### config.mk
export PLATFORM = ihp-sg13g2
export DESIGN_NAME = bcd_seg_scanner_flat
export DESIGN_NICKNAME = d
export VERILOG_FILES = /design/src/rtl/bcd_seg_scanner_if.sv /design/src/rtl/bcd_seg_scanner.sv /design/src/flat_wrapper.sv
export SDC_FILE = /design/constraint.sdc
export NUM_CORES = 1
export LEC_CHECK = 0
export BUFFER_PORTS_ARGS = -buffer_cell sg13g2_buf_4
export CELL_PAD_IN_SITES_DETAIL_PLACEMENT = 1
export CELL_PAD_IN_SITES_GLOBAL_PLACEMENT = 2
export CORE_MARGIN = 20
export CORE_UTILIZATION = 40
export DETAILED_ROUTE_END_ITERATION = 10
export GPL_TIMING_DRIVEN = 0
export PLACE_DENSITY_LB_ADDON = 0.1
export RECOVER_POWER = 50
export SYNTH_ARGS = -nofsm -noshare
export SYNTH_HDL_FRONTEND = slang
export SYNTH_SLANG_ARGS = --single-unit
### constraint.sdc
create_clock -name clk -period 2.77 [get_ports clk]
set_clock_uncertainty 0.15 [all_clocks]
set_input_delay 0.831 -clock clk [delete_from_list [all_inputs] [get_ports clk]]
set_output_delay 0.831 -clock clk [all_outputs]
set_load 0.03 [all_outputs]
### src/rtl/bcd_seg_scanner_if.sv
// Digit/display bundle for bcd_seg_scanner: the BCD load side in, the
// multiplexed segment/anode drive and status out.
interface bcd_seg_scanner_if;
    logic       load;
    logic [3:0] bcd_0;
    logic [3:0] bcd_1;
    logic [3:0] bcd_2;
    logic [3:0] bcd_3;
    logic [6:0] seg_n;
    logic [3:0] an_n;
    logic       pending;
    logic       frame_done;

    modport master (
        output load, bcd_0, bcd_1, bcd_2, bcd_3,
        input  seg_n, an_n, pending, frame_done
    );

    modport slave (
        input  load, bcd_0, bcd_1, bcd_2, bcd_3,
        output seg_n, an_n, pending, frame_done
    );
endinterface

### src/rtl/bcd_seg_scanner.sv
// Four-digit multiplexed seven-segment scanner with a frame-synchronous
// shadow register. Optional macro LEADING_ZERO_BLANK_EN blanks leading zeros.
module bcd_seg_scanner #(
    parameter int REFRESH_DIV = 50000
) (
    input  logic           clk,
    input  logic           rst_n,
    bcd_seg_scanner_if.slave bus_io
);

    localparam int             CW       = (REFRESH_DIV > 1) ? $clog2(REFRESH_DIV) : 1;
    localparam logic [CW-1:0]  CNT_LAST = CW'(REFRESH_DIV - 1);

    logic [CW-1:0] cnt_q, cnt_d;
    logic [1:0]    idx_q, idx_d;
    logic [15:0]   shadow_q, shadow_d;
    logic [15:0]   disp_q, disp_d;
    logic          pending_q, pending_d;
    logic [6:0]    seg_q, seg_d;
    logic [3:0]    an_q, an_d;

    logic [15:0]   bcd_in;
    logic          wrap;
    logic          boundary;

    assign bcd_in   = {bus_io.bcd_3, bus_io.bcd_2, bus_io.bcd_1, bus_io.bcd_0};
    assign wrap     = (cnt_q == CNT_LAST);
    assign boundary = wrap && (idx_q == 2'd3);

    function automatic logic [6:0] decode(input logic [3:0] v);
        logic [6:0] s;
        case (v)
            4'd0:    s = 7'h40;
            4'd1:    s = 7'h79;
            4'd2:    s = 7'h24;
            4'd3:    s = 7'h30;
            4'd4:    s = 7'h19;
            4'd5:    s = 7'h12;
            4'd6:    s = 7'h02;
            4'd7:    s = 7'h78;
            4'd8:    s = 7'h00;
            4'd9:    s = 7'h10;
            default: s = 7'h3F;
        endcase
        return s;
    endfunction

    // A digit is a leading zero when it and every digit to its left are 0;
    // digit 0 always shows so a zero value still reads "0".
    function automatic logic is_leading_zero(input logic [15:0] d, input logic [1:0] k);
        logic z;
        case (k)
            2'd3:    z = (d[15:12] == 4'd0);
            2'd2:    z = (d[15:8]  == 8'd0);
            2'd1:    z = (d[15:4]  == 12'd0);
            default: z = 1'b0;
        endcase
        return z;
    endfunction

    function automatic logic [6:0] digit_seg(input logic [15:0] d, input logic [1:0] k);
        logic [6:0] s;
        s = decode(d[{k, 2'b00} +: 4]);
`ifdef LEADING_ZERO_BLANK_EN
        if (is_leading_zero(d, k)) begin
            s = 7'h7F;
        end
`else
        if (1'b0 && is_leading_zero(d, k)) begin
            s = 7'h7F;
        end
`endif
        return s;
    endfunction

    always_comb begin
        // NOTE: every combinational output gets a default first so no path leaves it unassigned (no latch).
        cnt_d     = cnt_q + 1'b1;
        idx_d     = idx_q;
        shadow_d  = shadow_q;
        disp_d    = disp_q;
        pending_d = pending_q;

        if (wrap) begin
            cnt_d = '0;
            idx_d = idx_q + 2'd1;
        end

        if (bus_io.load) begin
            shadow_d  = bcd_in;
            pending_d = 1'b1;
        end

        // A load landing on the boundary bypasses the shadow so it is not lost for a frame.
        if (boundary) begin
            pending_d = 1'b0;
            if (bus_io.load) begin
                disp_d = bcd_in;
            end else if (pending_q) begin
                disp_d = shadow_q;
            end
        end

        an_d  = ~(4'b0001 << idx_d);
        seg_d = digit_seg(disp_d, idx_d);
    end

    always_ff @(posedge clk or negedge rst_n) begin
        if (!rst_n) begin
            // NOTE: sequential state uses non-blocking assignments so all flops update together.
            cnt_q     <= '0;
            idx_q     <= 2'd0;
            shadow_q  <= 16'h0000;
            disp_q    <= 16'h0000;
            pending_q <= 1'b0;
            seg_q     <= 7'h7F;
            an_q      <= 4'hF;
        end else begin
            cnt_q     <= cnt_d;
            idx_q     <= idx_d;
            shadow_q  <= shadow_d;
            disp_q    <= disp_d;
            pending_q <= pending_d;
            seg_q     <= seg_d;
            an_q      <= an_d;
        end
    end

    assign bus_io.seg_n      = seg_q;
    assign bus_io.an_n       = an_q;
    assign bus_io.pending    = pending_q;
    assign bus_io.frame_done = boundary;

endmodule

### src/flat_wrapper.sv
// flat-port wrapper written by rule: the top's interface ports become plain ports
module bcd_seg_scanner_flat 
#(
    parameter int REFRESH_DIV = 50000
)
  (clk, rst_n, bus_io_load, bus_io_bcd_0, bus_io_bcd_1, bus_io_bcd_2, bus_io_bcd_3, bus_io_seg_n, bus_io_an_n, bus_io_pending, bus_io_frame_done);
  bcd_seg_scanner_if bus_io_i ();
  input  logic clk;
  input  logic rst_n;
  input wire logic [$bits(bus_io_i.load)-1:0] bus_io_load;
  input wire logic [$bits(bus_io_i.bcd_0)-1:0] bus_io_bcd_0;
  input wire logic [$bits(bus_io_i.bcd_1)-1:0] bus_io_bcd_1;
  input wire logic [$bits(bus_io_i.bcd_2)-1:0] bus_io_bcd_2;
  input wire logic [$bits(bus_io_i.bcd_3)-1:0] bus_io_bcd_3;
  output wire logic [$bits(bus_io_i.seg_n)-1:0] bus_io_seg_n;
  output wire logic [$bits(bus_io_i.an_n)-1:0] bus_io_an_n;
  output wire logic [$bits(bus_io_i.pending)-1:0] bus_io_pending;
  output wire logic [$bits(bus_io_i.frame_done)-1:0] bus_io_frame_done;
  assign bus_io_i.load = bus_io_load;
  assign bus_io_i.bcd_0 = bus_io_bcd_0;
  assign bus_io_i.bcd_1 = bus_io_bcd_1;
  assign bus_io_i.bcd_2 = bus_io_bcd_2;
  assign bus_io_i.bcd_3 = bus_io_bcd_3;
  assign bus_io_seg_n = bus_io_i.seg_n;
  assign bus_io_an_n = bus_io_i.an_n;
  assign bus_io_pending = bus_io_i.pending;
  assign bus_io_frame_done = bus_io_i.frame_done;
  bcd_seg_scanner #(.REFRESH_DIV(REFRESH_DIV)) u_core (.clk(clk), .rst_n(rst_n), .bus_io(bus_io_i));
endmodule
### ihp-sg13g2_excerpts/config.mk
# From ihp-sg13g2/config.mk (excerpt)
# A value set with ?= is a default, which the design's own settings replace.
export DONT_USE_CELLS += \
sg13g2_lgcp_1 \
sg13g2_sighold \
sg13g2_slgcp_1 \
sg13g2_dfrbp_2
export CORE_MARGIN ?= 17.5
export PLACE_DENSITY ?= 0.65
export MIN_ROUTING_LAYER    ?= Metal2
export MAX_ROUTING_LAYER    ?= Metal5
### ihp-sg13g2_excerpts/tech.lef
# From ihp-sg13g2/lef/sg13g2_tech.lef (excerpt)
LAYER Metal2
  TYPE ROUTING ;
  DIRECTION VERTICAL ;
  PITCH 0.48 ;
  WIDTH 0.20 ;
END Metal2
LAYER Metal3
  TYPE ROUTING ;
  DIRECTION HORIZONTAL ;
  PITCH 0.42 ;
  WIDTH 0.20 ;
END Metal3
LAYER Metal4
  TYPE ROUTING ;
  DIRECTION VERTICAL ;
  PITCH 0.48 ;
  WIDTH 0.20 ;
END Metal4
LAYER Metal5
  TYPE ROUTING ;
  DIRECTION HORIZONTAL ;
  PITCH 0.42 ;
  WIDTH 0.20 ;
END Metal5
# From ihp-sg13g2/lef/sg13g2_stdcell.lef (excerpt)
SITE CoreSite
  CLASS CORE ;
  SIZE 0.48 BY 3.78 ;
END CoreSite
### ihp-sg13g2_excerpts/setRC.tcl
# From ihp-sg13g2/setRC.tcl (excerpt)
# kohm/um and pF/um, for estimates until the routed wires are extracted.
set_layer_rc -layer Metal2 -resistance 2.53519E-03 -capacitance 1.69121E-04
set_layer_rc -layer Metal3 -resistance 1.54329E-03 -capacitance 1.82832E-04
set_layer_rc -layer Metal4 -resistance 6.31424E-04 -capacitance 1.66454E-04
set_layer_rc -layer Metal5 -resistance 6.84051E-04 -capacitance 8.57431E-05
set_wire_rc -signal -resistance 2.07259E-03 -capacitance 1.73072E-04
set_wire_rc -clock -resistance 2.48603E-03 -capacitance 1.44812E-04
### ihp-sg13g2_excerpts/cells.lib
/* Excerpt of the cell library that the flow read, with its values unchanged. It holds, for a
   selection of cell families, the type with the most total area after synthesis of the first run.
   Some cells of the worst setup path after layout of the first run are included. Delay tables are
   given for some arcs of that path. The other tables are samples, cut to their first index points.
   Other cells, attributes and tables are omitted. */
/* ihp-sg13g2/lib/sg13g2_stdcell_typ_1p20V_25C.lib */
library (sg13g2_stdcell_typ_1p20V_25C) {
  delay_model : table_lookup;
  capacitive_load_unit (1,pf);
  leakage_power_unit : "1pW";
  time_unit : "1ns";
  voltage_unit : "1V";
  nom_temperature : 25;
  nom_voltage : 1.2;
  operating_conditions (sg13g2_stdcell_typ_1p20V_25C) {
    process : 1;
    temperature : 25;
    voltage : 1.2;
  }
  power_lut_template (POWER_7x7ds1) {
    variable_1 : input_transition_time;
    variable_2 : total_output_net_capacitance;
  }
  lu_table_template (TIMING_DELAY_7x7ds1) {
    variable_1 : input_net_transition;
    variable_2 : total_output_net_capacitance;
  }
  power_lut_template (passive_POWER_7x1ds1) {
    variable_1 : input_transition_time;
  }
  cell (sg13g2_a221oi_1) {
    area : 14.5152;
    cell_leakage_power : 157.856;
    pin (Y) {
      direction : "output";
      function : "!((A1*A2)+(B1*B2)+C1)";
    }
    pin (A1) {
      direction : "input";
      capacitance : 0.00296655;
    }
    pin (A2) {
      direction : "input";
      capacitance : 0.00300247;
    }
    pin (B1) {
      direction : "input";
      capacitance : 0.00292453;
    }
    pin (B2) {
      direction : "input";
      capacitance : 0.00302059;
    }
    pin (C1) {
      direction : "input";
      capacitance : 0.0028559;
    }
  }
  cell (sg13g2_dfrbpq_1) {
    area : 48.9888;
    cell_leakage_power : 510.516;
    pin (Q) {
      direction : "output";
      function : "IQ";
    }
    pin (CLK) {
      direction : "input";
      capacitance : 0.00276968;
      internal_power () {
        rise_power (passive_POWER_7x1ds1) {
          index_1 ("0.0186, 0.0966");
          values ( \
            "0.0110468, 0.0106605" \
          );
        }
      }
    }
    pin (D) {
      direction : "input";
      capacitance : 0.00141962;
    }
    pin (RESET_B) {
      direction : "input";
      capacitance : 0.00508666;
    }
    ff (IQ,IQN) {
      clear : "RESET_B'";
      clocked_on : "CLK";
      next_state : "D";
    }
  }
  cell (sg13g2_mux2_1) {
    area : 18.144;
    cell_leakage_power : 246.339;
    pin (X) {
      direction : "output";
      function : "(!S*A0)+(S*A1)";
      internal_power () {
        related_pin : "S";
        rise_power (POWER_7x7ds1) {
          index_1 ("0.0186, 0.0966, 0.174");
          index_2 ("0.001, 0.0234");
          values ( \
            "0.00907677, 0.00945737", \
            "0.00898543, 0.00934673", \
            "0.00895423, 0.00924473" \
          );
        }
      }
    }
    pin (A0) {
      direction : "input";
      capacitance : 0.00278055;
    }
    pin (A1) {
      direction : "input";
      capacitance : 0.00288461;
    }
    pin (S) {
      direction : "input";
      capacitance : 0.00505031;
    }
  }
  cell (sg13g2_nand2b_1) {
    area : 9.072;
    pin (Y) {
      direction : "output";
      function : "!(!A_N*B)";
      timing () {
        related_pin : "A_N";
        timing_sense : positive_unate;
        timing_type : combinational;
        cell_fall (TIMING_DELAY_7x7ds1) {
          index_1 ("0.0186, 0.0966, 0.174, 0.3294, 0.6408, 1.263, 2.5074");
          index_2 ("0.001, 0.0234, 0.039, 0.0648, 0.108, 0.18, 0.3");
          values ( \
            "0.0626503, 0.158686, 0.222765, 0.32854, 0.505194, 0.799829, 1.29049", \
            "0.0948581, 0.191487, 0.25572, 0.361616, 0.538731, 0.83314, 1.32399", \
            "0.11484, 0.211766, 0.276001, 0.381948, 0.558875, 0.853438, 1.34449", \
            "0.142651, 0.240671, 0.305152, 0.411212, 0.588038, 0.882696, 1.37386", \
            "0.179495, 0.280579, 0.34457, 0.450354, 0.627321, 0.922105, 1.41301", \
            "0.224471, 0.333789, 0.397423, 0.502937, 0.67897, 0.973889, 1.46451", \
            "0.27708, 0.403655, 0.467955, 0.573956, 0.750569, 1.04411, 1.53455" \
          );
        }
      }
    }
    pin (A_N) {
      direction : "input";
      capacitance : 0.00224218;
    }
    pin (B) {
      direction : "input";
      capacitance : 0.00302537;
    }
  }
  cell (sg13g2_nor2_1) {
    area : 7.2576;
    cell_leakage_power : 82.9235;
    pin (Y) {
      direction : "output";
      function : "!(A+B)";
      timing () {
        related_pin : "A";
        timing_sense : negative_unate;
        timing_type : combinational;
        cell_rise (TIMING_DELAY_7x7ds1) {
          index_1 ("0.0186, 0.0966, 0.174, 0.3294, 0.6408, 1.263, 2.5074");
          index_2 ("0.001, 0.0234, 0.039, 0.0648, 0.108, 0.18, 0.3");
          values ( \
            "0.0419479, 0.172917, 0.262696, 0.410879, 0.65908, 1.07259, 1.76256", \
            "0.0656106, 0.20404, 0.294121, 0.442904, 0.691418, 1.10509, 1.79543", \
            "0.078468, 0.231196, 0.322426, 0.471306, 0.720053, 1.13415, 1.82326", \
            "0.0942048, 0.278964, 0.376611, 0.528871, 0.778382, 1.19248, 1.88214", \
            "0.113173, 0.354733, 0.468592, 0.635964, 0.89528, 1.31255, 2.0027", \
            "0.138483, 0.462657, 0.607311, 0.806095, 1.09842, 1.54006, 2.23976", \
            "0.171975, 0.607649, 0.801928, 1.06065, 1.41535, 1.92632, 2.68189" \
          );
        }
      }
    }
    pin (A) {
      direction : "input";
      capacitance : 0.00304068;
    }
    pin (B) {
      direction : "input";
      capacitance : 0.00291906;
    }
  }
  cell (sg13g2_xnor2_1) {
    area : 14.5152;
    cell_leakage_power : 194.767;
    pin (Y) {
      direction : "output";
      function : "!(A^B)";
    }
    pin (A) {
      direction : "input";
      capacitance : 0.00562179;
    }
    pin (B) {
      direction : "input";
      capacitance : 0.00508831;
    }
  }
}
# Yosys cells after proc, flatten, opt, wreduce, memory -nomap -nowiden
# Memories as Yosys holds them, arrays and structs flattened. A register that Yosys moved wholly into a read port is not among the register bits.
# Index checks and enable logic that the tools add are counted.
[word_totals] regBits=55 latchBits=0 ramBits=0 rom_bits=112 output_inout_bits=13 wordCells=24 n_memories=1
[mem_list] memory="(no name shown)" depth=16 word_bits=7 rd=1 rd_clocked_by_memory_dff=1 wr=0 line="bcd_seg_scanner.sv:32" text="case (v)"
[op_classes] add_sub_neg=2 n_mul=0 div=0 n_lt_le_gt_ge=0 eq_ne=2 n_shift=2 muxes=7 bitwise_logic=1 reduce_logical=3
[ops] cell="16-bit two-way mux" count=4
[ops] cell="16-bit by 1-bit adder with 16-bit output (second input constant)" count=1
[ops] cell="16-bit == test (second input constant)" count=1
[ops] cell="16-bit by 5-bit variable part select with 4-bit output" count=1
[ops] cell="4-bit NOT" count=1
[ops] cell="1-bit by 2-bit << shifter with 4-bit output (first input constant)" count=1
[ops] cell="2-bit by 1-bit adder with 2-bit output (second input constant)" count=1
[ops] cell="2-bit == test (second input constant)" count=1
[ops] cell="1-bit two-way mux" count=2
[ops] cell="2-bit two-way mux" count=1
[ops] cell="2-bit nonzero test" count=1
[ops] cell="1-bit logical AND" count=1
[ops] cell="1-bit zero test" count=1

# Longest topological paths before layout
# Gate-level depths: netlist of the first run.
[depth] depth_word=4 depth_mapped=11 ltp_nobuf=8

# Least setup slack after synthesis of the first run
# Ideal clock, no wire load.
[synth_timing] path_kind="input to register" startpoint="input bus_io_load" endpoint="register u_core.seg_q[3] (netlist: u_core.bus_io.seg_n[3])" setup_time_ns=0.138 t_arrival_ns=2.110 path_slack_ns=0.372 path_stages=9 n_path_buf=1 cell_sequence="buf_1 > nand2b_1 > or2_1 > nor2_1 > a221oi_1 > a221oi_1 > nor4_2 > mux2_2 > a221oi_1"
[synth_between] elab_chain_cells=3
[synth_rtl] element="from (decl)" line="flat_wrapper.sv:10" text="input wire logic [$bits(bus_io_i.load)-1:0] bus_io_load;"
[synth_rtl] element="16-bit two-way mux" line="bcd_seg_scanner.sv:97" text="if (bus_io.load) begin"
[synth_rtl] element="16-bit two-way mux" line="bcd_seg_scanner.sv:95" text="if (boundary) begin"
[synth_rtl] element="16-bit by 5-bit variable part select with 4-bit output" line="bcd_seg_scanner.sv:63" text="s = decode(d[{k, 2'b00} +: 4]);"
[synth_rtl] element="to (decl)" line="bcd_seg_scanner.sv:19" text="logic [6:0] seg_q, seg_d;"
# Every way passes these cells.
# A chain may end at the register's enable or synchronous reset.

# Final worst setup path of the first run
[layout_timing] startpoint="register u_core.cnt_q[7]" endpoint="output bus_io_frame_done"
[layout_between] elab_chain_cells=2
[layout_rtl] element="from (decl)" line="bcd_seg_scanner.sv:14" text="logic [CW-1:0] cnt_q, cnt_d;"
[layout_rtl] element="from (signal assigned)" line="bcd_seg_scanner.sv:119" text="cnt_q <= cnt_d;"
[layout_rtl] element="16-bit == test" line="bcd_seg_scanner.sv:27" text="assign wrap = (cnt_q == CNT_LAST);"
[layout_rtl] element="1-bit logical AND" line="bcd_seg_scanner.sv:28" text="assign boundary = wrap && (idx_q == 2'd3);"
[layout_rtl] element="to (decl)" line="flat_wrapper.sv:18" text="output wire logic [$bits(bus_io_i.frame_done)-1:0] bus_io_frame_done;"
# Every way passes these cells.

# Use of the excerpt's cells after synthesis of the first run
[synth_cell_usage] cell="dfrbpq_1" count=62 area_um2=3037.3
[synth_cell_usage] cell="mux2_1" count=32 area_um2=580.6
[synth_cell_usage] cell="nor2_1" count=35 area_um2=254.0
[synth_cell_usage] cell="xnor2_1" count=12 area_um2=174.2
[synth_cell_usage] cell="a221oi_1" count=10 area_um2=145.2
[synth_cell_usage] cell="nand2b_1" count=13 area_um2=117.9
[synth_cell_usage] cell="types not in the excerpt (30)" count=144 area_um2=1404.3
[synth_cell_usage] cell="total" count=308 area_um2=5713.5

# Cell delays on the worst setup path of the routed design of the first run
# With extracted wires. A load is pins plus wire; the timer also models wire resistance, so a delay can differ from the table's value at that load.
[layout_path_start] path_kind="register to output" launch_clock_arrival_ns=0.3302
[layout_arcs] cell="dfrbpq_1" pins="CLK -> Q" edge_in_out="rise -> fall" wire_delay_in_ns=0.0000 input_transition_ns=0.0311 output_load_pF=0.0247 arc_delay_ns=0.2179 t_out_ns=0.5481
[layout_arcs] cell="nand2b_1" pins="A_N -> Y" edge_in_out="fall -> fall" wire_delay_in_ns=0.0004 input_transition_ns=0.0816 output_load_pF=0.0068 arc_delay_ns=0.1136 t_out_ns=0.6621
[layout_arcs] cell="nor4_2" pins="A -> Y" edge_in_out="fall -> rise" wire_delay_in_ns=0.0001 input_transition_ns=0.0593 output_load_pF=0.0101 arc_delay_ns=0.1792 t_out_ns=0.8414
[layout_arcs] cell="buf_4" pins="A -> X" edge_in_out="rise -> rise" wire_delay_in_ns=0.0001 input_transition_ns=0.1444 output_load_pF=0.0121 arc_delay_ns=0.1402 t_out_ns=0.9816
[layout_arcs] cell="buf_1" pins="A -> X" edge_in_out="rise -> rise" wire_delay_in_ns=0.0000 input_transition_ns=0.0350 output_load_pF=0.0354 arc_delay_ns=0.1558 t_out_ns=1.1375
[layout_arcs] cell="nand2_1" pins="A -> Y" edge_in_out="rise -> fall" wire_delay_in_ns=0.0002 input_transition_ns=0.1496 output_load_pF=0.0202 arc_delay_ns=0.1717 t_out_ns=1.3095
[layout_arcs] cell="nor2_1" pins="A -> Y" edge_in_out="fall -> rise" wire_delay_in_ns=0.0003 input_transition_ns=0.1546 output_load_pF=0.0090 arc_delay_ns=0.1282 t_out_ns=1.4380
[layout_arcs] cell="buf_4" pins="A -> X" edge_in_out="rise -> rise" wire_delay_in_ns=0.0002 input_transition_ns=0.1120 output_load_pF=0.0324 arc_delay_ns=0.1444 t_out_ns=1.5825
[layout_capture] t_arrival_ns=1.5830 required_time_ns=1.7890 path_slack_ns=0.2060

==> impl_metrics.csv, run 1 <==
group,metric,value,unit
yosys,yosysTopAreaCell,"dfrbpq_1",
yosys,netlist-cell-type-count,36,
final_layout,multi_input_area,2400,sq um
setup_path,crit_chain,"nand2b_1, nor4_2, buf_4, buf_1, nand2_1, nor2_1, buf_4",
yosys,syn-cell-area,5710,sq um
setup_path,critical-path-max-stage-delay,0.22,ns
timing,fmax,0.390,GHz
routing,via_per_inst,6.27,
yosys,synth-main-ff-cell,"dfrbpq_1",
yosys,ys_ff_latch,62,
timing,finalCritPeriodShare,0.926,
yosys,yosysTopAreaCellShare,0.532,
routing,drt_wl_total,10700,um
global_routing,grt_antenna_before_repair,0,
floorplanning,initial_core_util,0.423,
placed_design,dp_hpwl,8040,um
setup_path,cpMostUsedCell,"buf_4",
routing,wire_per_inst,28.2,um
floorplanning,die_y,160,um
final_layout,antenna_cells,0,
clock_network,cts_tree,"done",
clock_network,cts.repair.resized,0,
final_layout,regArea,3040,sq um
final_layout,area_growth,17.3,%
clock_network,clockBufferDepth,2,
placed_design,gp_congestion,0.503,
setup_path,arrival,1.58,ns
floorplanning,core-area,13500,sq um
power_and_ir_drop,p_total,0.00203,W
clock_network,postCtsSetupRepairBufs,0,
timing,slew_violations,0,
yosys,synth.avg_cell_area,18.6,sq um
timing,fin_ws,0.206,ns
yosys,synth.area.top_cells,"dfrbpq_1 (53%), mux2_1 (10%), nor2_1 (4.4%), xnor2_1 (3.0%), a221oi_1 (2.5%)",
clock_network,clock-sinks,62,
routing,dr.pass1.iters,4,
final_layout,final_cell_mix,"dfrbpq_1 (62), nor2_1 (35), buf_4 (33), mux2_1 (32), buf_1 (29)",
status,outcome,"complete, but fails checks",
flow_run,maxCapViolations,0,
routing,drc,0,
yosys,synthCells,308,
yosys,ys.warnings.count,1,
placed_design,port_buffers,30,
clock_network,cts_hold_buf,0,
timing,tightestPinTransition,0.444,ns
yosys,synth_fp_nets,327,
floorplanning,dieArea,25400,sq um
power_and_ir_drop,cellPowerDensity,302,nW/um^2
global_routing,grtUsageTotal,0.0604,
routing,vias,2378,
yosys,ys_seq_area_frac,0.532,
setup_path,critPathMaxFanout,8,
global_routing,grt_pass1_vias,2675,
floorplanning,nWellTaps,0,
timing,fanout_violations,1,
clock_network,clk_latency,0.33,ns
timing,period_minus_slack,2.56,ns
global_routing,grt_max_degree,17,
final_layout,final_common_cell,"dfrbpq_1",
clock_network,h-tree-depth,4,
floorplanning,die_w,160,um
timing,rsz0062_at_grt,"no",
floorplanning,core.rowCount,30,
hold_path,hp-class,"reg -> reg",
setup_path,crit_type,"reg -> out",
global_routing,grt_pass1_wl,17300,um
clock_network,clock-root-buffer,"buf_4",
global_routing,grt-ovfl-total,0,
routing,ant_nets,0,
power_and_ir_drop,ir_worst_vdd,0.00662,V
clock_network,clk_pin_slew_worst_paths,0.03,ns
final_layout,drive_above_1_share,0.164,
setup_path,ff2ff_setup_slack,0.27,ns
timing,whs,0.144,ns
setup_path,slowest_stage,"dfrbpq_1",
setup_path,cp-start-kind,"flip-flop",
floorplanning,io_pins,32,
setup_path,crit_required,1.79,ns
clock_network,cts_buffers,17,
routing,drt_iter0_markers,83,
status,failed_checks,"max-fanout violations",
power_and_ir_drop,p_leak,433,nW
timing,setup_viol,0,
placed_design,dp_slack,-0.126,ns
final_layout,fill_cells,881,
setup_path,endpoint_kind,"primary output",
final_layout,final_core_util,0.497,
final_layout,finalNetCount,398,
timing,max_slew_margin,0.823,
timing,hold_violations,0,
## critical path, delay by kind of cell (launching register included)
family                 cells  cell delay [ns]
buffers and inverters      3             0.44
DFF                        1             0.22
and+or+nand+nor            4             0.59
## stage by stage
stage / cell area [sq um] / setup TNS (ns) / instances
finish: 6700 / 0 / 379
global route: 6700 / 0 / 379
CTS: 6710 / 0 / 379
detailed placement: 6310 / -0.185 / 360
global placement: 6150 / -0.0233 / 338
floorplan: 5710 / 0 / 308
## Yosys cell counts, types with 2 or more instances
master / count
nor2_2: 2
mux2_1: 32
nand4_1: 5
and3_1: 3
nand2b_1: 13
or2_1: 7
buf_4: 4
nor4_2: 3
buf_2: 3
xor2_1: 4
xnor2_1: 12
nor2b_1: 5
and2_1: 3
nand2_1: 18
o21ai_1: 9
a21oi_1: 10
nor4_1: 2
or4_1: 2
dfrbpq_1: 62
nor2_1: 35
buf_1: 6
and4_1: 3
nor3_1: 8
a21o_1: 3
inv_1: 23
nand3_1: 12
a221oi_1: 10
## final timing paths
kind / from / cells after the start / endpoint
min reg2reg: u_core.cnt_q[3] / 1 / u_core.cnt_q[3]
max: u_core.cnt_q[7] / 7 / bus_io_frame_done
max in group asynchronous: rst_n / 5 / u_core.shadow_q[7]
min in group asynchronous: rst_n / 3 / u_core.bus_io.seg_n[3]
max reg2reg: u_core.idx_q[0] / 11 / u_core.bus_io.seg_n[3]
min: u_core.cnt_q[3] / 1 / u_core.cnt_q[3]
## layer usage
| layer | up-vias | wire (um) | global-route usage |
|---|---|---|---|
| Metal4 | 0 | 165 | 0.000709 |
| Metal5 | - | 0 | 0 |
| Metal3 | 26 | 5020 | 0.101 |
| Metal2 | 1106 | 5510 | 0.145 |
| Metal1 | 1246 | - | - |
## power breakdown
part           internal (W)  switching [W]
Clock              0.000436       0.000257
Sequential          0.00122      0.0000110
Combinational     0.0000500      0.0000468
Total               0.00171       0.000315
## kinds of logic (layout without fill, tap and decap cells)
family / Yosys count / count (layout) / synth area share
simple gates: 126 / 126 / 0.203
flops: 62 / 62 / 0.532
buf+inv: 37 / 108 / 0.0486
mux: 34 / 34 / 0.112
compound gates: 33 / 33 / 0.0641
xor+xnor: 16 / 16 / 0.0406
## registers in the layout, indices dropped and copies added (netlist names)
name and count:
u_core.cnt_q 16, u_core.disp_q 16, u_core.shadow_q 16, u_core.bus_io.seg_n 7
u_core.bus_io.an_n 4, u_core.idx_q 2, u_core.bus_io.pending 1
## layout make-up
| class | instances | share of cell area |
|---|---|---|
| buffer | 14 | 0.0217 |
| clock buffer | 17 | 0.0585 |
| clock inverter | 2 | 0.00162 |
| inverter | 23 | 0.0187 |
| multi-input combinational | 209 | 0.358 |
| sequential | 62 | 0.453 |
| timing repair buffer | 52 | 0.0888 |
Note: power is estimated with default switching activity, not from simulation.
==> run 2, diff against run 1 <==
Settings changed: CELL_PAD_IN_SITES_DETAIL_PLACEMENT 1 to 2.
==> run 2 against run 1 <==
- the run still ends with max-fanout violations unresolved
- count of clock-buffer cells in the layout unchanged
- first-iteration DRC count rose by 36%
- routed wire length increased by 8.6%
- critical path depth is 3 higher
- power about the same
- critical path type is now in -> reg
==> impl_metrics.csv, run 2 (same netlist as run 1, synthesis figures left out) <==
group,metric,value,unit
setup_path,crit_type,"in -> reg",
global_routing,grt_max_degree,17,
setup_path,critPathBufInv,2,
final_layout,final_common_cell,"dfrbpq_1",
timing,setup_viol,0,
floorplanning,io_pins,32,
clock_network,clk_pin_slew_worst_paths,0.03,ns
routing,drt-metal2-wl,6330,um
placed_design,port_buffers,30,
timing,fmax,0.382,GHz
timing,rsz0062_at_grt,"no",
clock_network,cts_tree,"done",
clock_network,cts_hold_buf,0,
routing,vias,2413,
placed_design,gp_congestion,0.503,
final_layout,regArea,3040,sq um
setup_path,arrival,2.64,ns
routing,top_layer,"Metal4",
global_routing,grt_pass1_wl,18700,um
status,failed_checks,"max-fanout violations",
routing,ant_nets,0,
timing,period_minus_slack,2.62,ns
setup_path,critPathMaxFanout,8,
timing,fin_ws,0.152,ns
status,outcome,"complete, but fails checks",
global_routing,grtUsageTotal,0.0655,
placed_design,placed_area,6310,sq um
routing,dr.pass1.iters,4,
final_layout,drive_above_1_share,0.166,
final_layout,final_core_util,0.497,
power_and_ir_drop,cellPowerDensity,302,nW/um^2
setup_path,crit_family,"simple AND/OR/NAND/NOR gates",
setup_path,critical-path-max-stage-delay,0.37,ns
hold_path,hp-start,"u_core.cnt_q[10]",
final_layout,design_area,6710,sq um
routing,drc,0,
floorplanning,die_w,160,um
timing,finalSetupTns,0,ns
clock_network,h-tree-depth,4,
timing,hold_violations,0,
floorplanning,nWellTaps,0,
clock_network,clock-sinks,62,
timing,finalCritPeriodShare,0.945,
final_layout,final_cell_mix,"dfrbpq_1 (62), nor2_1 (35), buf_4 (33), mux2_1 (32), buf_1 (29)",
floorplanning,initial_core_util,0.423,
clock_network,clk_latency,0.33,ns
timing,fanout_violations,1,
placed_design,dp_hpwl,8740,um
routing,wire_per_inst,30.6,um
setup_path,r2r-start,"u_core.idx_q[0]",
clock_network,clockBufferDepth,2,
setup_path,cp-start-kind,"input pin",
final_layout,multi_input_area,2400,sq um
timing,tightestPinTransition,0.469,ns
routing,route.metal4.wl,149,um
floorplanning,die_y,160,um
setup_path,slowest_stage,"nor4_2",
global_routing,grt-ovfl-total,0,
global_routing,grt_pass1_vias,2739,
clock_network,cts_buffers,17,
floorplanning,dieArea,25400,sq um
setup_path,cpMostUsedCell,"a221oi_1",
final_layout,fill_cells,842,
timing,max_slew_margin,0.813,
placed_design,dp_slack,-0.150,ns
routing,wl_metal3,5140,um
routing,drt_wl_total,11600,um
global_routing,grt_antenna_before_repair,0,
floorplanning,core.rowCount,30,
placed_design,placed_cells,360,
setup_path,endpoint_kind,"flip-flop",
setup_path,ff2ff_setup_slack,0.16,ns
setup_path,crit_required,2.79,ns
final_layout,final_cells,379,
final_layout,area_growth,17.4,%
floorplanning,core-area,13500,sq um
power_and_ir_drop,p_leak,454,nW
timing,slew_violations,0,
final_layout,reg_top3,"u_core.cnt_q (16), u_core.disp_q (16), u_core.shadow_q (16)",
final_layout,finalNetCount,398,
flow_run,maxCapViolations,0,
setup_path,crit_start,"bus_io_load",
hold_path,hp-class,"reg -> reg",
final_layout,antenna_cells,0,
routing,drt_iter0_markers,113,
setup_path,crit_chain,"buf_1, buf_1, nand2b_1, or2_1, nor2_1, a221oi_1, a221oi_1, nor4_2, mux2_2, a221oi_1",
routing,via_per_inst,6.37,
power_and_ir_drop,ir_worst_vdd,0.00210,V
clock_network,clock-root-buffer,"buf_4",
==> run 2: cell count changes in the layout (fill, tap and decap cells not counted) <==
cell | previous run | this run
nand2_1 | 18 | 17
nand2_2 | 0 | 1
==> run 2: area by class of cell <==
| type | count | area share |
|---|---|---|
| flip-flops and latches | 62 | 0.453 |
| clock inverters | 2 | 0.00162 |
| clock buffers | 17 | 0.0584 |
| repair buffers | 52 | 0.0887 |
| plain buffers | 14 | 0.0216 |
| inverters | 23 | 0.0187 |
| multi-input cells | 209 | 0.358 |
==> run 2: final timing paths <==
check | depth (start not counted) | to
max | 10 | u_core.bus_io.seg_n[3]
min | 1 | u_core.cnt_q[10]
max reg2reg | 11 | u_core.bus_io.seg_n[3]
min reg2reg | 1 | u_core.cnt_q[10]
max in group asynchronous | 5 | u_core.disp_q[7]
min in group asynchronous | 3 | u_core.bus_io.seg_n[5]
==> run 2: report_power, final <==
group          switching [W]  internal, W
Sequential         0.0000115      0.00122
Combinational      0.0000488    0.0000501
Clock               0.000254     0.000437
==> run 2: worst register-to-register path: cells and delay by family (launching register included) <==
kind / cells / stage delay [ns]
muxes: 1 / 0.27
AOI/OAI and AO/OA: 3 / 0.57
buffers and inverters: 4 / 0.56
and+or+nand+nor: 3 / 0.73
DFF: 1 / 0.17
==> run 2: repair_timing <==
item                                    CTS  global route
endpoints found under the setup margin    0             1
resized for setup                         0             1
setup buffers                             0             0
==> run 2: per-stage QoR <==
step / hold slack, ns / total power, W
floorplan: 0.118 / 0.00129
global placement: 0.131 / 0.00134
detailed placement: 0.145 / 0.00135
CTS: 0.157 / 0.00205
global route: 0.178 / 0.00210
finish: 0.151 / 0.00203
==> run 2: metal layers <==
| metal | vias up | global-route usage |
|---|---|---|
| Metal5 | - | 0 |
| Metal4 | 0 | 0.000532 |
| Metal3 | 20 | 0.101 |
| Metal2 | 1140 | 0.168 |
| Metal1 | 1253 | - |
==> run 3, diff against run 2 <==
Settings changed: GPL_TIMING_DRIVEN 0 to default.
==> run 3 against run 2 <==
- the run still ends with max-fanout violations unresolved
- fmax grew 4.4%
- clock power shrank 1%
- critical path depth decreased by 5
- critical endpoint is now bus_io_frame_done
==> impl_metrics.csv, run 3 (same netlist as run 1, synthesis figures left out) <==
group,metric,value,unit
timing,fanout_violations,1,
setup_path,slowest_stage,"nor3_2",
placed_design,gp_congestion,0.504,
floorplanning,die_w,160,um
setup_path,crit_chain,"nand4_1, nor3_2, nand2_1, nor2_1, buf_4",
clock_network,cts_buffers,17,
clock_network,clock-root-buffer,"buf_4",
setup_path,critPathMaxFanout,7,
setup_path,ff2ff_setup_slack,0.44,ns
final_layout,finalNetCount,388,
global_routing,grt_max_degree,17,
setup_path,critical-path-max-stage-delay,0.27,ns
clock_network,clk_pin_slew_worst_paths,0.03,ns
timing,slew_violations,0,
power_and_ir_drop,cellPowerDensity,307,nW/um^2
setup_path,critPathBufInv,1,
final_layout,final_cell_mix,"dfrbpq_1 (62), nor2_1 (35), mux2_1 (32), buf_4 (30), buf_1 (26)",
global_routing,grt_pass1_wl,18000,um
power_and_ir_drop,ir_worst_vdd,0.00304,V
status,failed_checks,"max-fanout violations",
power_and_ir_drop,p_leak,462,nW
setup_path,crit_type,"reg -> out",
final_layout,reg_top3,"u_core.cnt_q (16), u_core.disp_q (16), u_core.shadow_q (16)",
power_and_ir_drop,p_total,0.00202,W
clock_network,cts.repair.resized,0,
flow_run,maxCapViolations,0,
timing,hold_violations,0,
timing,period_minus_slack,2.51,ns
timing,fmax,0.399,GHz
setup_path,arrival,1.53,ns
routing,drt_iter0_markers,89,
hold_path,hp-class,"reg -> reg",
global_routing,grtUsageTotal,0.0627,
final_layout,final_cells,369,
clock_network,cts_hold_buf,0,
clock_network,clockBufferDepth,2,
floorplanning,nWellTaps,0,
routing,drt_wl_total,11100,um
timing,setup_viol,0,
setup_path,crit_family,"simple AND/OR/NAND/NOR gates",
routing,ant_nets,0,
global_routing,grt_pass1_vias,2765,
clock_network,clk_latency,0.33,ns
timing,rsz0062_at_grt,"no",
setup_path,endpoint_kind,"primary output",
floorplanning,io_pins,32,
floorplanning,die_y,160,um
global_routing,grt-ovfl-total,0,
status,outcome,"complete, but fails checks",
clock_network,postCtsSetupRepairBufs,0,
floorplanning,initial_core_util,0.423,
routing,wire_per_inst,30.0,um
clock_network,h-tree-depth,4,
placed_design,dp_hpwl,8550,um
routing,drc,0,
final_layout,antenna_cells,0,
timing,finalCritPeriodShare,0.905,
final_layout,final_common_cell,"dfrbpq_1",
clock_network,cts_tree,"done",
routing,vias,2365,
final_layout,drive_above_1_share,0.152,
timing,finalSetupTns,0,ns
setup_path,cp-start-kind,"flip-flop",
routing,dr.pass1.iters,4,
placed_design,port_buffers,31,
timing,tightestPinTransition,0.446,ns
placed_design,placed_cells,350,
routing,via_per_inst,6.41,
global_routing,grt_antenna_before_repair,0,
final_layout,area_growth,15.2,%
floorplanning,core.rowCount,30,
floorplanning,dieArea,25400,sq um
setup_path,crit_required,1.79,ns
clock_network,clock-sinks,62,
timing,max_slew_margin,0.822,
floorplanning,core-area,13500,sq um
-- run 3: cell count changes in the layout (fill, tap and decap cells not counted) --
| cell | delta |
|---|---|
| buf_1 | -3 |
| nand2_2 | -1 |
| buf_2 | -2 |
| buf_4 | -3 |
| nand2_1 | +1 |
| dlygate4sd2_1 | -1 |
| buf_8 | -1 |
-- run 3: worst reg2reg max path, stage delays in order, from the launching register on --
cell and delay (ns):
dfrbpq_1 0.24, nand4_1 0.22, nor3_2 0.27, nand2_1 0.19
xnor2_1 0.17, nor2b_1 0.12, a221oi_1 0.36, buf_1 0.20
a21oi_1 0.13, a221oi_1 0.13
-- run 3: layout make-up --
class | instances | area, sq um
clock buffer | 17 | 392
clock inverter | 2 | 10.9
fill | 836 | 6920
inverter | 23 | 125
multi-input combinational | 209 | 2400
sequential | 62 | 3040
timing repair buffer | 56 | 619
-- run 3: per-stage QoR --
stage | utilization | worst slack, ns | hold WS, ns | instance area, sq um
detailed placement | 0.459 | 0.256 | 0.139 | 6190
CTS | 0.489 | 0.226 | 0.149 | 6600
global placement | 0.459 | 0.313 | 0.131 | 6190
floorplan | - | 0.372 | 0.118 | 5710
finish | 0.488 | 0.262 | 0.143 | 6580
global route | 0.488 | 0.101 | 0.153 | 6580
-- run 3: power breakdown --
part           internal, W  switching [W]
sequential         0.00122      0.0000125
clock             0.000436       0.000247
combinational    0.0000496      0.0000475
total              0.00171       0.000307
-- run 3: path summary, 6_finish.rpt --
path,startpoint,end,cells past startpoint
setup / recovery,u_core.cnt_q[0],bus_io_frame_done,5
hold / removal,u_core.cnt_q[11],u_core.cnt_q[11],1
setup reg to reg,u_core.cnt_q[0],u_core.bus_io.seg_n[3],9
hold reg to reg,u_core.cnt_q[11],u_core.cnt_q[11],1
max in group asynchronous,rst_n,u_core.cnt_q[11],3
min in group asynchronous,rst_n,u_core.shadow_q[0],1
-- run 3: per-layer routing --
metal / wire length [um] / GRT usage
Metal2: 5950 / 0.155
Metal3: 5080 / 0.102
Metal4: 42 / 0
Metal5: 0 / 0
